### config.mk
export PLATFORM = asap7
export DESIGN_NAME = ha_array_accumulator
export DESIGN_NICKNAME = d
export VERILOG_FILES = /design/src/rtl/ha_array_pkg.sv /design/src/rtl/ha_row_weight.sv /design/src/rtl/ha_array_accumulator.sv
export SDC_FILE = /design/constraint.sdc
export NUM_CORES = 1
export LEC_CHECK = 0
export BUFFER_PORTS_ARGS = -buffer_cell BUFx2_ASAP7_75t_R
export CAP_MARGIN = 10
export CORE_UTILIZATION = 45
export CORNER = BC
export CTS_BUF_LIST = BUFx4_ASAP7_75t_R BUFx8_ASAP7_75t_R
export CTS_CLUSTER_SIZE = 24
export DETAILED_ROUTE_END_ITERATION = 7
export GPL_TIMING_DRIVEN = 0
export PLACE_DENSITY_LB_ADDON = 0.1
export SLEW_MARGIN = 0
export SYNTH_ARGS = -nofsm -noshare
export SYNTH_HDL_FRONTEND = slang
export SYNTH_SLANG_ARGS = --single-unit
### constraint.sdc
# times in ps, capacitances in fF
create_clock -name clk -period 490 [get_ports clk]
set_input_delay 49 -clock clk [delete_from_list [all_inputs] [get_ports clk]]
set_output_delay 49 -clock clk [all_outputs]
set_load 1 [all_outputs]
### src/rtl/ha_array_pkg.sv
// ============================================================================
// Module   : ha_array_pkg
// Brief    : Shared constants and types for the ha_array product accumulator.
// Revision : 1.0 - initial release
// ============================================================================
`default_nettype none

package ha_array_pkg;

  localparam int NUM_ROWS  = 4;
  localparam int T_W       = 9;
  localparam int B_W       = 7;
  localparam int ROW_SHIFT = 2;
  localparam int OUT_W     = 16;
  localparam int ACC_W     = OUT_W + 1;
  localparam int ROW_W     = T_W + 1;

  typedef enum logic [1:0] {
    IDLE = 2'd0,
    ACC  = 2'd1,
    DONE = 2'd2
  } state_t;

  typedef struct packed {
    logic [B_W-1:0] b;
    logic [T_W-1:0] t;
  } ha_row_t;

endpackage

`default_nettype wire

### src/rtl/ha_row_weight.sv
// ============================================================================
// Module   : ha_row_weight
// Brief    : Combines one row's sum/carry vectors and weights it by row index.
// Revision : 1.0 - initial release
// ============================================================================
`default_nettype none

module ha_row_weight
  import ha_array_pkg::*;
(
  input  ha_row_t          row,
  input  logic [1:0]       row_idx,
  output logic [ACC_W-1:0] contribution
);

  logic [ROW_W-1:0] row_val;
  logic [ACC_W-1:0] row_ext;

  // Carry bits sit two positions above the matching sum bits.
  assign row_val      = ROW_W'(row.t) + (ROW_W'(row.b) << 2);
  assign row_ext      = ACC_W'(row_val);
  assign contribution = row_ext << (ROW_SHIFT * int'(row_idx));

endmodule

`default_nettype wire

### src/rtl/ha_array_accumulator.sv
// ============================================================================
// Module   : ha_array_accumulator
// Brief    : Reconstructs the 8x8 product from four ha_array rows, one per cycle.
// Revision : 1.0 - initial release
// ============================================================================
`default_nettype none

module ha_array_accumulator
  import ha_array_pkg::*;
(
  input  logic             clk,
  input  logic             rst,
  input  logic             in_valid,
  output logic             in_ready,
  input  logic [B_W-1:0]   ha_array_0_b,
  input  logic [B_W-1:0]   ha_array_1_b,
  input  logic [B_W-1:0]   ha_array_2_b,
  input  logic [B_W-1:0]   ha_array_3_b,
  input  logic [T_W-1:0]   ha_array_0_t,
  input  logic [T_W-1:0]   ha_array_1_t,
  input  logic [T_W-1:0]   ha_array_2_t,
  input  logic [T_W-1:0]   ha_array_3_t,
  output logic             out_valid,
  input  logic             out_ready,
  output logic [OUT_W-1:0] product,
  output logic             overflow
);

  localparam logic [1:0] LAST_ROW = 2'(NUM_ROWS - 1);

  state_t           state_q, state_d;
  logic [ACC_W-1:0] acc_q, acc_d;
  logic [1:0]       cnt_q, cnt_d;
  ha_row_t          rows_q [NUM_ROWS];
  ha_row_t          rows_d [NUM_ROWS];
  ha_row_t          rows_in [NUM_ROWS];
  logic [ACC_W-1:0] contribution;

  assign rows_in[0] = '{b: ha_array_0_b, t: ha_array_0_t};
  assign rows_in[1] = '{b: ha_array_1_b, t: ha_array_1_t};
  assign rows_in[2] = '{b: ha_array_2_b, t: ha_array_2_t};
  assign rows_in[3] = '{b: ha_array_3_b, t: ha_array_3_t};

  ha_row_weight u_row_weight (
    .row          (rows_q[cnt_q]),
    .row_idx      (cnt_q),
    .contribution (contribution)
  );

  assign in_ready  = (state_q == IDLE);
  assign out_valid = (state_q == DONE);
  assign product   = acc_q[OUT_W-1:0];
  assign overflow  = acc_q[OUT_W];

  always_comb begin
    state_d = state_q;
    acc_d   = acc_q;
    cnt_d   = cnt_q;
    rows_d  = rows_q;
    case (state_q)
      IDLE: begin
        if (in_valid) begin
          rows_d  = rows_in;
          acc_d   = '0;
          cnt_d   = '0;
          state_d = ACC;
        end
      end
      ACC: begin
        acc_d = acc_q + contribution;
        cnt_d = cnt_q + 2'd1;
        if (cnt_q == LAST_ROW) state_d = DONE;
      end
      DONE: begin
        if (out_ready) state_d = IDLE;
      end
      default: state_d = IDLE;
    endcase
  end

  always_ff @(posedge clk) begin
    if (rst) begin
      state_q <= IDLE;
      acc_q   <= '0;
      cnt_q   <= '0;
      for (int k = 0; k < NUM_ROWS; k++) rows_q[k] <= '0;
    end else begin
      state_q <= state_d;
      acc_q   <= acc_d;
      cnt_q   <= cnt_d;
      rows_q  <= rows_d;
    end
  end

endmodule

`default_nettype wire

**Word-level counts from Yosys, hierarchy flattened**

Index checks and enable logic that the tools add are counted.

- Bits in registers: 85
- Input port bits: 68
- Output and inout bits: 19
- Word-level logic and storage cells: 39

- Add/sub/neg operators: 3
- Shift operators: 1
- Reduce and logical (&&, ||, !) cells: 5
- Multiplexer cells: 11
- Magnitude comparators: 1
- Bitwise operators: 1
- Eq/ne operators: 6

Operator list:

| operator | number |
|---|---|
| case mux 17 bit (2 select lines) | 1 |
| binary-select mux 16 bit (select 2 bit) | 1 |
| two-way mux 16 bit | 2 |
| adder 17 bit | 1 |
| two-way mux 17 bit | 1 |
| left shift 10 x 3 -> 17 bit | 1 |
| adder 9 x 9 -> 10 bit | 1 |
| two-way mux 2 bit | 4 |
| case mux 2 bit (3 select lines) | 1 |
| equality test 2 bit (second input constant) | 2 |
| inequality test 2 bit (second input constant) | 2 |
| case mux 2 bit (2 select lines) | 1 |
| AND reduction 2 bit | 2 |
| greater-or-equal comparator 3 bit (second input constant) | 1 |
| inverter 2 -> 3 bit | 1 |
| AND reduction 3 bit | 1 |
| adder 2 x 1 -> 2 bit (second input constant) | 1 |
| equality test 2 x 1 -> 1 bit (second input constant) | 1 |
| zero test 2 bit | 1 |
| inequality test 2 x 1 -> 1 bit (second input constant) | 1 |
| nonzero test 2 bit | 1 |

**Longest topological paths before layout**

Gate-level depths: netlist of run 1.

- Depth in word-level cells: 8
- Gate-level depth with buffers: 23
- Gate-level depth less buffers: 20

**Cells and area by module**

Synthesis of run 1 repeated with hierarchy kept, for this count alone.

- Cell total of the unflattened synthesis: 715
- Area, all modules: 87.145 um^2

By module, submodules not included:

| module | area each (um^2) | cells an instance | seq. area each (um^2) | instances |
|---|---|---|---|---|
| ha_array_accumulator | 76.720 | 623 | 24.786 | 1 |
| ha_row_weight | 10.425 | 92 | 0.000 | 1 |

**Least setup slack after synthesis of run 1**

OpenSTA, ideal clock, no wires.

- Path kind: register to register
- Start: register cnt_q[0]
- End: register acc_q[15]
- Period minus slack after synthesis: 532.8 ps
- Buffers on the path: 3
- Arrival time: 523.7 ps
- Path slack: -42.8 ps
- Data required time: 480.8 ps
- Library setup time: 9.2 ps
- Cell stages (with the launch flop): 23
- Cells stage by stage: DFFHQNx1 > INVx5 > BUFx12f > BUFx4f > AO211x2 > NAND2x1 > AND2x2 > FAx1 > INVx1 > OR3x1 > AND2x2 > OA211x2 > AOI21x1 > FAx1 > MAJx2 > OR4x1 > AO211x2 > OA211x2 > OA211x2 > BUFx6f > OA211x2 > OR3x1 > AO32x1

- Word-level cells in the longest chain between the ends: 8

RTL lines:

| what | line | source |
|---|---|---|
| start, declared | ha_array_accumulator.sv:33 | `logic [1:0] cnt_q, cnt_d;` |
| start signal, assigned | ha_array_accumulator.sv:90 | `cnt_q <= cnt_d;` |
| inverter 2 -> 3 bit (not written as such) | ha_array_accumulator.sv:45 | `.row (rows_q[cnt_q]),` |
| binary-select mux 16 bit (select 2 bit) | ha_array_accumulator.sv:45 |  |
| two-way mux 16 bit (not written as such) (2 in series) | ha_array_accumulator.sv:45 |  |
| adder 9 x 9 -> 10 bit | ha_row_weight.sv:20 | `assign row_val = ROW_W'(row.t) + (ROW_W'(row.b) << 2);` |
| left shift 10 x 3 -> 17 bit (*) | ha_row_weight.sv:22 | `assign contribution = row_ext << (ROW_SHIFT * int'(row_idx));` |
| adder 17 bit (*) | ha_array_accumulator.sv:70 | `acc_d = acc_q + contribution;` |
| case mux 17 bit (2 select lines) (*) | ha_array_accumulator.sv:60 | `case (state_q)` |
| end signal, assigned | ha_array_accumulator.sv:84 | `acc_q <= '0;` |
| end signal, assigned | ha_array_accumulator.sv:89 | `acc_q <= acc_d;` |
| end, declared | ha_array_accumulator.sv:32 | `logic [ACC_W-1:0] acc_q, acc_d;` |

Mark *: on every way between the ends. The rest lies on a longest branch, timed or not. The select of a mux whose other input is x is not followed.
A chain may end at the register's enable or synchronous reset.

**Worst setup path in the final report of run 1**

Ends and elaborated chain as after synthesis.

==> metrics.cfg, run 1 <==
[worst_setup_path]
cp_cell_sequence = BUFx6f, BUFx12f, AND2x4, AO211x2, NAND2x1, AND2x2, FAx1, BUFx3, NAND2x2, OA211x2, FAx1, FAx1, BUFx3, MAJx2, OR4x1, AO211x2, OA211x2, OA211x2, OA211x2, OR3x1, AO32x1
crit_arrival_ps = 553
cpLargestDelayFamily = compound AO/OA/AOI/OAI gates
worstPathRequired_ps = 541
worst_path_most_repeated_cell = OA211x2
criticalPathCategory = flip-flop to flip-flop
cp_num_buf_inv = 4
end_kind = flip-flop
start_kind = flip-flop
cp_max_fo = 5
critPathMaxStageDelay_ps = 56
cp_slowest_cell = DFFHQNx2

[routing]
drtIter0Drc = 107
vias = 7201
wl_m4_um = 147
drt_wl_total_mm = 2.28
vias_per_cell = 7.71
wl_per_cell_um = 2.44
wl_m3_mm = 1.19
dr.pass1.iters = 4
drtAntennaViolNets = 0
m2_length_um = 876
drc = 0

[clock_network]
clock-root-buffer = BUFx4
path_clk_slew_ps = 24
postCtsHoldBufs = 0
cts_num_sinks = 85
clk_path_buf_depth = 2
cts_buffers = 9
cts_tree = built
clkLatencyLatePin_ps = 52
cts_max_level = 3

[power_and_ir_drop]
p_per_area_nw_per_um2 = 8000
vdd_drop_max_uv = 2460
leakagePower_nw = 72.3

[global_route]
grt_max_degree = 20
grt_pass1_wl_mm = 3.51
grt_util_all_layers_pct = 10.4
gr-total-overflow = 0
grt_pass1_vias = 6890

[yosys]
syn_nets = 769
yosysSeqAreaShare_pct = 26.6
synthArstFlopShare_pct = 0
synth.largest_area_cell = DFFHQNx1
synth-xor-area-share_pct = 1.72
synth_comb_area_leader = compound AO/OA/AOI/OAI gates
synth_top_area_share_pct = 26.6
syn_avg_cell_area_um2 = 0.134
ys_seq_elements = 85
synthSimpleGateAreaFrac_pct = 24.5
yosysWarningCount = 1
synth_compound_area_share_pct = 38.1
syn_inst = 695
synth_area_um2 = 93.0
ys_types = 46
synthAdderAreaFrac_pct = 2.16
synth_ff_type = DFFHQNx1
yosys-top-cells-area = DFFHQNx1, OA211x2, NAND2x1

[final_layout]
finish.utilization_pct = 54.0
fin_area_um2 = 108
antenna_cells = 0
nFillCells = 1098
drive_gt1_share_pct = 52.8
areaGrowthSynthToFinish_pct = 16.6
nets = 899

[timing]
slew_viol_final = 0
setup_viol = 6
fin_crit_ps = 503
worst_slew_pin_slew_ps = 54.7
finalHoldViolCount = 0
maxSlewHeadroom_pct = 82.9
setup_slack_ps = -12.6
fmax_ghz = 1.99
fin_crit_sh_pct = 103
fin_skew_ps = 4.85
rsz0062_at_grt = yes

[flow_run]
max_cap_violations = 0

[placed_design]
io_buffer_count = 85
hpwl_mm = 1.80
placed_area_um2 = 102
dpl_worst_slack_ps = -77.5
place_congestion = 0.579

[worst_hold_path]
hold_class = input pin to flip-flop

[floorplanning]
dieWidth_um = 16.4
coreArea_um2 = 201
ioPinCount = 87
rows = 52
die_h_um = 16.4
initial_core_util_pct = 46.3
fp.dieArea_um2 = 268

[status]
violations = negative setup slack
outcome = finished, violations left

what timing repair did:
| item | 4_1_cts | 5_1_grt |
|---|---|---|
| cloned | 1 | 0 |
| pin swaps | 18 | 29 |
| endpoints found under the setup margin | 8 | 8 |
| setup buffers | 18 | 17 |
| gates resized for setup | 9 | 9 |
cell type report:
class	instances	area (um^2)	share of cell area [%]
Buffer	48	5.15	4.75
Clock inverter	6	0.860	0.793
Clock buffer	10	1.09	1.01
Tap cell	104	3.03	2.80
Sequential cell	85	24.8	22.9
Multi-Input combinational cell	523	62.3	57.4
Timing Repair Buffer	121	9.51	8.77
Inverter	37	1.72	1.59
registers in the layout, indices dropped and copies added (netlist names):
name	flops
acc_q	17
cnt_q	2
state_q	2
rows_q	64
placed cells by master, fill, tap and decap left out, types with 9 or more instances in the layout:
| master | count |
|---|---|
| BUFx2 | 114 |
| AND3x1 | 9 |
| AO211x2 | 29 |
| OAI21x1 | 11 |
| NOR2x1 | 11 |
| NAND2x1 | 85 |
| OR4x1 | 16 |
| OR3x1 | 30 |
| INVx1 | 35 |
| OA211x2 | 89 |
| AOI21x1 | 15 |
| OR2x2 | 16 |
| AND2x2 | 54 |
| AO21x1 | 21 |
| BUFx4 | 10 |
| XNOR2x2 | 10 |
| BUFx3 | 39 |
| AOI211x1 | 28 |
| OA21x2 | 19 |
| DFFHQNx1 | 84 |
cell families after synthesis:
group,after synthesis
AOI/OAI and AO/OA,253
and+or+nand+nor,248
buffers and inverters,87
DFF,85
adders and majority gates,12
xor gates and xnor gates,10
per-stage QoR:
step	power, mW	instances	hold WS (ps)	TNS (ps)
final	0.867	934	13.6	-42.6
after global routing	0.893	934	10.6	-144
after CTS	0.853	917	12.0	-81.3
after detailed placement	0.670	884	47.9	-429
after global placement	0.667	884	47.8	-444
after floorplan	0.618	695	46.1	-47.3
Yosys cell counts (all sizes together) (5+ instances only):
cell type,n
AOI21,15
AO21,21
AO211,29
AO221,5
OA21,19
NAND2,88
DFFHQN,85
NOR2,11
AND4,8
OR4,16
OR3,30
MAJ,6
BUF,50
AO32,5
INV,37
XNOR2,10
AND2,59
NOR3,6
OAI21,11
OA211,89
OR2,16
AND3,9
AOI22,5
AOI211,28
FA,6
per-layer routing:
layer | part of all wire (%) | GRT usage, %
M2 | 38 | 22.3
M3 | 52 | 22.8
M4 | 6.4 | 2.79
M5 | 3.1 | 2.50
M6 | 0 | 0
M7 | 0 | 0
final timing paths:
path                   from          to  slack, ps  depth (start not counted)
setup / recovery   cnt_q[0]   acc_q[15]        -13                         21
hold / removal    out_ready  state_q[1]         14                          3
hold reg to reg   acc_q[10]   acc_q[10]         48                          1
setup reg to reg   cnt_q[0]   acc_q[15]        -13                         21
worst min-delay path, stage by stage:
cell	delay [ps]
BUFx2	10
OR3x1	12
AOI21x1	6
power by group:
group          switching (mW)  internal [mW]
Clock                   0.112         0.0644
Combinational           0.185          0.198
Sequential             0.0207          0.288
Total                   0.317          0.550
(Power assumes the default switching activity.)
==> run 2: changes to the inputs <==
--- a/config.mk
+++ b/config.mk
@@ -7,13 +7,17 @@
 export LEC_CHECK = 0
 export BUFFER_PORTS_ARGS = -buffer_cell BUFx2_ASAP7_75t_R
 export CAP_MARGIN = 10
-export CORE_UTILIZATION = 45
+export CELL_PAD_IN_SITES_DETAIL_PLACEMENT = 1
+export CELL_PAD_IN_SITES_GLOBAL_PLACEMENT = 1
+export CORE_MARGIN = 1.5
+export CORE_UTILIZATION = 44
 export CORNER = BC
 export CTS_BUF_LIST = BUFx4_ASAP7_75t_R BUFx8_ASAP7_75t_R
 export CTS_CLUSTER_SIZE = 24
 export DETAILED_ROUTE_END_ITERATION = 7
 export GPL_TIMING_DRIVEN = 0
 export PLACE_DENSITY_LB_ADDON = 0.1
+export SETUP_SLACK_MARGIN = 15.0
 export SLEW_MARGIN = 0
 export SYNTH_ARGS = -nofsm -noshare
 export SYNTH_HDL_FRONTEND = slang
==> run 2 against run 1 <==
- the run still ends with negative setup slack unresolved
- combinational power grew 2%
- cell count grew 0.75%
- sequential cell count is the same
- die area grew 15%
- count of clock-buffer cells in the layout shrank 1
- sequential power is essentially flat
- largest power group unchanged
==> metrics.cfg, run 2 (synthesis results as in run 1) <==
[global_route]
grt_pass1_vias = 7228  ; was 6890
grt_util_all_layers_pct = 9.88  ; was 10.4%
grt_pass1_wl_mm = 3.83  ; was 3.51 mm
gr-total-overflow = 0  ; unchanged
grt_max_degree = 20  ; unchanged

[floorplanning]
coreArea_um2 = 208  ; was 201 um^2
ioPinCount = 87  ; unchanged
rows = 53  ; was 52
fp.dieArea_um2 = 308  ; was 268 um^2
die_h_um = 17.5  ; was 16.4 um
dieWidth_um = 17.5  ; was 16.4 um
initial_core_util_pct = 44.7  ; was 46.3%

[timing]
rsz0062_at_grt = yes  ; unchanged
fin_skew_ps = 4.91  ; was 4.85 ps
fmax_ghz = 1.96  ; was 1.99 GHz
maxSlewHeadroom_pct = 77.4  ; was 82.9%
finalHoldViolCount = 0  ; unchanged
fin_crit_ps = 510  ; was 503 ps
whs_ps = 12.4  ; was 13.6 ps
worst_slew_pin_slew_ps = 72.2  ; was 54.7 ps
fin_crit_sh_pct = 104  ; was 103%
setup_slack_ps = -20.4  ; was -12.6 ps
slew_viol_final = 0  ; unchanged
setup_viol = 7  ; was 6

[placed_design]
placed_area_um2 = 103  ; was 102 um^2
place_congestion = 0.574  ; was 0.579
hpwl_mm = 1.97  ; was 1.80 mm
placed_cells = 886  ; was 884
io_buffer_count = 85  ; unchanged

[final_layout]
nets = 904  ; was 899
nFillCells = 1427  ; was 1098
largestRegisters = rows_q (64), acc_q (17)  ; unchanged
largest_register_ffs = 64  ; unchanged
fin_area_um2 = 109  ; was 108 um^2
areaGrowthSynthToFinish_pct = 17.4  ; was 16.6%
finalNonFillerCells = 941  ; was 934
largest_register = rows_q  ; unchanged
finish.utilization_pct = 52.5  ; was 54.0%
antenna_cells = 0  ; unchanged
final_common_cell = BUFx2  ; unchanged
final_cell_mix = BUFx2, OA211x2, NAND2x1, DFFHQNx1, AND2x2  ; was BUFx2, OA211x2, NAND2x1
drive_gt1_share_pct = 53.2  ; was 52.8%

[clock_network]
clkLatencyLatePin_ps = 52  ; about the same
cts_max_level = 3  ; unchanged
cts_buffers = 9  ; unchanged
clock-root-buffer = BUFx4  ; unchanged
cts_tree = built  ; unchanged
path_clk_slew_ps = 25  ; was 24 ps
clk_path_buf_depth = 2  ; unchanged
cts_num_sinks = 85  ; unchanged

[power_and_ir_drop]
p_sw_share_pct = 37.8  ; was 36.6%
p_per_area_nw_per_um2 = 8060  ; was 8000 nW/um^2
power.switching_mw = 0.332  ; was 0.317 mW
leakagePower_nw = 73.2  ; was 72.3 nW
sequentialPowerShare_pct = 35.1  ; was 35.6%
p_clk_share_pct = 20.7  ; was 20.3%
comb_power_share_pct = 44.2  ; was 44.1%
total_power_mw = 0.880  ; was 0.867 mW
vdd_drop_max_uv = 2190  ; was 2460 uV
intPower_mw = 0.547  ; was 0.550 mW

[worst_hold_path]
min_path_cells = 3  ; unchanged
hp-start = out_ready  ; unchanged
hold_class = input pin to flip-flop  ; unchanged
hold_path_end = state_q[1]  ; unchanged

[worst_setup_path]
start_kind = flip-flop  ; unchanged
r2r_start = cnt_q[0]  ; unchanged
r2r_end = acc_q[15]  ; unchanged
reg2regPathDepth = 20  ; was 21
worstPathRequired_ps = 542  ; was 541 ps
reg2reg_slack_ps = -20  ; was -13 ps
cp_max_fo = 6  ; was 5
end_kind = flip-flop  ; unchanged
criticalPathCategory = flip-flop to flip-flop  ; unchanged
crit_arrival_ps = 562  ; was 553 ps

[routing]
drt_wl_total_mm = 2.52  ; was 2.28 mm
drc = 0  ; unchanged
vias = 7292  ; was 7201
vias_per_cell = 7.75  ; was 7.71
drtAntennaViolNets = 0  ; unchanged
dr.pass1.iters = 4  ; unchanged
drtIter0Drc = 153  ; was 107
wl_per_cell_um = 2.67  ; was 2.44 um

[flow_run]
max_cap_violations = 0  ; unchanged

[status]
violations = negative setup slack  ; unchanged
outcome = finished, violations left  ; unchanged

-- run 2: cell count changes in the layout (fill, tap and decap cells not counted), sizes merged --
cell / before / now
BUF: 179 / 183
INV: 42 / 43
-- run 2: stage by stage --
stage	worst slack, ps	setup TNS, ps
after floorplan	-25.6	-48.1
after global placement	-84.1	-485
after detailed placement	-87.2	-517
after CTS	-27.1	-107
after global routing	-29.9	-187
final	-20.4	-96.5
-- run 2: repair_timing --
| action | 4_1_cts | 5_1_grt |
|---|---|---|
| setup buffers | 24 | 15 |
| hold buffers | 0 | 0 |
| pin swaps | 23 | 26 |
| endpoints found under the hold margin | 0 | 0 |
| setup endpoints to repair | 11 | 9 |
| gates resized for setup | 14 | 7 |
| gates cloned | 1 | 0 |
-- run 2: area by class of cell --
type                            instances  area, um^2  share of cell area (%)
Buffer                                 49        5.32                    4.88
Clock buffer                            9       0.919                   0.841
Clock inverter                          7        1.08                   0.988
Inverter                               37        1.72                    1.58
Multi-Input combinational cell        523        62.4                    57.1
Sequential cell                        85        24.8                    22.7
Tap cell                              106        3.09                    2.83
Timing Repair Buffer                  125        9.86                    9.03
-- run 2: power by group through the flow --
stage / clock network [mW] / registers (mW) / logic, mW
4_1_cts: 0.185 / 0.309 / 0.374
5_1_grt: 0.191 / 0.310 / 0.404
2_1_floorplan: 0 / 0.315 / 0.303
3_5_place_dp: 0 / 0.319 / 0.354
6_report: 0.182 / 0.309 / 0.389
3_3_place_gp: 0 / 0.319 / 0.350
-- run 2: routing by layer --
metal / global-route usage, % / vias to the layer above / wire (um)
M3: 22.8 / 298 / 1360
M7: 0 / - / 0
M4: 2.29 / 75 / 140
M2: 20.1 / 4079 / 938
M6: 0 / 0 / 0
M1: - / 2840 / -
M5: 2.11 / 0 / 79
-- run 2: critical path, cell delays in order, from the launching register on --
cell and delay (ps):
DFFHQNx2 57, BUFx6f 21, BUFx4 21, AND2x2 17, AO211x2 23, NAND2x2 13
FAx1 33, BUFx3 19, NAND2x2 7, OA211x2 28, FAx1 21, FAx1 37
OA31x2 33, OR4x1 28, AO211x2 18, OA211x2 23, OA211x2 28, BUFx6f 15
OA211x2 22, OR3x1 19, AO32x1 22
-- run 2: worst max path at each step --
stage,start,end,slack [ps]
final,cnt_q[0],acc_q[15],-20
after global routing,cnt_q[0],acc_q[15],-30
after CTS,cnt_q[0],acc_q[15],-27
after detailed placement,cnt_q[0],acc_q[15],-87
after global placement,cnt_q[0],acc_q[15],-84
after floorplan,cnt_q[0],acc_q[15],-26
==> run 3: changes to the inputs <==
--- a/config.mk
+++ b/config.mk
@@ -12,7 +12,7 @@
 export CORE_MARGIN = 1.5
 export CORE_UTILIZATION = 44
 export CORNER = BC
-export CTS_BUF_LIST = BUFx4_ASAP7_75t_R BUFx8_ASAP7_75t_R
+export CTS_BUF_LIST = BUFx8_ASAP7_75t_R
 export CTS_CLUSTER_SIZE = 24
 export DETAILED_ROUTE_END_ITERATION = 7
 export GPL_TIMING_DRIVEN = 0
==> run 3 against run 2 <==
- sequential power about the same
- clock power up 23%
- highest routed layer unchanged
- count of clock-buffer cells in the layout unchanged
- the flow still finishes with violations (negative setup slack)
- first-iteration DRC count down 6.5%
==> metrics.cfg, run 3 (synthesis results as in run 1) <==
[status]
violations = negative setup slack  ; unchanged
outcome = finished, violations left  ; unchanged

[timing]
setup_viol = 7  ; unchanged
fin_crit_ps = 513  ; was 510 ps
worst_slew_pin_slew_ps = 71.7  ; was 72.2 ps
rsz0062_at_grt = yes  ; unchanged
slew_viol_final = 0  ; unchanged
fin_setup_tns_ps = -104  ; was -96.5 ps
fin_crit_sh_pct = 105  ; was 104%
fmax_ghz = 1.95  ; was 1.96 GHz
fin_skew_ps = 5.04  ; was 4.91 ps
finalHoldViolCount = 0  ; unchanged
whs_ps = 21.4  ; was 12.4 ps
setup_slack_ps = -23.3  ; was -20.4 ps
maxSlewHeadroom_pct = 77.6  ; was 77.4%

[power_and_ir_drop]
vdd_drop_max_uv = 2410  ; was 2190 uV
leakagePower_nw = 74.2  ; was 73.2 nW
p_per_area_nw_per_um2 = 8410  ; was 8060 nW/um^2
total_power_mw = 0.925  ; was 0.880 mW

[worst_setup_path]
cp_slowest_cell = DFFHQNx2  ; unchanged
r2r_end = acc_q[15]  ; unchanged
start_kind = flip-flop  ; unchanged
crit_path_end = acc_q[15]  ; unchanged
reg2regPathDepth = 22  ; was 20
r2r_start = cnt_q[0]  ; unchanged
critPathMaxStageDelay_ps = 54  ; was 57 ps
worstPathRequired_ps = 532  ; was 542 ps
cp_max_fo = 6  ; unchanged
reg2reg_slack_ps = -23  ; was -20 ps
cp_num_buf_inv = 4  ; unchanged
cp_cell_sequence = BUFx6f, BUFx12f, AND2x4, AO211x2, NAND2x1, AND2x2, FAx1, INVx1, OR3x1, AND2x2, OA211x2, AOI21x1, FAx1, OA31x2, OR4x1, AO211x2, OA211x2, OA211x2, BUFx6f, OA211x2, OR3x1, AO32x1  ; was BUFx6f, BUFx4, AND2x2, AO211x2, NAND2x2, FAx1, BUFx3, NAND2x2, OA211x2, FAx1, FAx1, OA31x2, OR4x1, AO211x2, OA211x2, OA211x2, BUFx6f, OA211x2, OR3x1, AO32x1
criticalPathCategory = flip-flop to flip-flop  ; unchanged
end_kind = flip-flop  ; unchanged
critPathLaunch = cnt_q[0]  ; unchanged
path_depth = 22  ; was 20
crit_arrival_ps = 555  ; was 562 ps
cpLargestDelayFamily = compound AO/OA/AOI/OAI gates  ; unchanged
worst_path_most_repeated_cell = OA211x2  ; unchanged

[clock_network]
path_clk_slew_ps = 20  ; was 25 ps
cts_tree = built  ; unchanged
cts_buffers = 9  ; unchanged
clkLatencyLatePin_ps = 45  ; was 52 ps
clock-root-buffer = BUFx8  ; was BUFx4
clk_path_buf_depth = 2  ; unchanged
cts_max_level = 3  ; unchanged
cts_num_sinks = 85  ; unchanged
postCtsHoldBufs = 0  ; unchanged

[placed_design]
place_congestion = 0.574  ; unchanged
placed_area_um2 = 103  ; unchanged
dpl_worst_slack_ps = -87.2  ; unchanged
hpwl_mm = 1.97  ; unchanged
io_buffer_count = 85  ; unchanged
placed_cells = 886  ; unchanged

[global_route]
grt_pass1_wl_mm = 3.83  ; about the same
grt_util_all_layers_pct = 9.87  ; was 9.88%
grt_pass1_vias = 7232  ; was 7228
grt_max_degree = 20  ; unchanged
gr-total-overflow = 0  ; unchanged

[final_layout]
nFillCells = 1421  ; was 1427
areaGrowthSynthToFinish_pct = 18.3  ; was 17.4%
fin_area_um2 = 110  ; was 109 um^2
largestRegisters = rows_q (64), acc_q (17)  ; unchanged
drive_gt1_share_pct = 53.3  ; was 53.2%
finish.utilization_pct = 53.0  ; was 52.5%
largest_register = rows_q  ; unchanged
finalNonFillerCells = 943  ; was 941
final_cell_mix = BUFx2, OA211x2, NAND2x1, DFFHQNx1, AND2x2  ; unchanged
final_common_cell = BUFx2  ; unchanged
nets = 906  ; was 904
multi_input_area_um2 = 62.4  ; unchanged
antenna_cells = 0  ; unchanged
seqCellArea_um2 = 24.8  ; unchanged
largest_register_ffs = 64  ; unchanged

[floorplanning]
rows = 53  ; unchanged
dieWidth_um = 17.5  ; unchanged
fp.dieArea_um2 = 308  ; unchanged
ioPinCount = 87  ; unchanged
initial_core_util_pct = 44.7  ; unchanged
die_h_um = 17.5  ; unchanged
coreArea_um2 = 208  ; unchanged

[routing]
wl_per_cell_um = 2.68  ; was 2.67 um
wl_m4_um = 150  ; was 140 um
vias_per_cell = 7.83  ; was 7.75
dr.pass1.iters = 4  ; unchanged
vias = 7379  ; was 7292
drtAntennaViolNets = 0  ; unchanged
drtIter0Drc = 143  ; was 153
drt_wl_total_mm = 2.53  ; was 2.52 mm
wl_m3_mm = 1.36  ; about the same
drc = 0  ; unchanged
m2_length_um = 935  ; was 938 um

[worst_hold_path]
min_path_cells = 2  ; was 3
hold_class = input pin to flip-flop  ; unchanged

[flow_run]
max_cap_violations = 0  ; unchanged

## run 3: cell count changes in the layout (fill, tap and decap cells not counted)
| cell | delta |
|---|---|
| BUFx4 | -9 |
| BUFx8 | +9 |
| BUFx4f | +1 |
| BUFx6f | +1 |
## run 3: worst min-delay path by stage
stage	to	slack, ps	from
after CTS	state_q[1]	21	out_ready
final	rows_q[14]	21	ha_array_3_b[5]
after global placement	acc_q[12]	48	acc_q[12]
after floorplan	acc_q[10]	46	acc_q[10]
after detailed placement	acc_q[12]	49	acc_q[12]
after global routing	rows_q[14]	21	ha_array_3_b[5]
## run 3: what timing repair did
item,4_1_cts,5_1_grt
pin swaps,23,28
gates resized for setup,15,8
cloned,1,0
endpoints found under the setup margin,10,9
setup buffers,22,19
## run 3: area by class of cell
cell class | instances | share of cell area [%]
repair buffers | 127 | 9.17
multi-input cells | 523 | 56.7
clock inverters | 7 | 0.980
inverters | 37 | 1.56
well taps | 106 | 2.81
clock buffers | 9 | 1.43
flip-flops and latches | 85 | 22.5
plain buffers | 49 | 4.86
## run 3: routing by layer
metal  global-route usage, %  share of wire, %  up-vias
M7                         0                 0        -
M6                         0                 0        0
M5                      2.22               3.4        0
M4                      2.37               5.9       76
M3                      22.6                54      335
M2                      20.1                37     4123
M1                         -                 -     2845
## run 3: where the power goes
group,switching [mW],internal (mW),leakage (nW)
sequential,0.0206,0.289,13.8
combinational,0.191,0.200,58.3
clock,0.125,0.0988,2.16
total,0.337,0.588,74.2
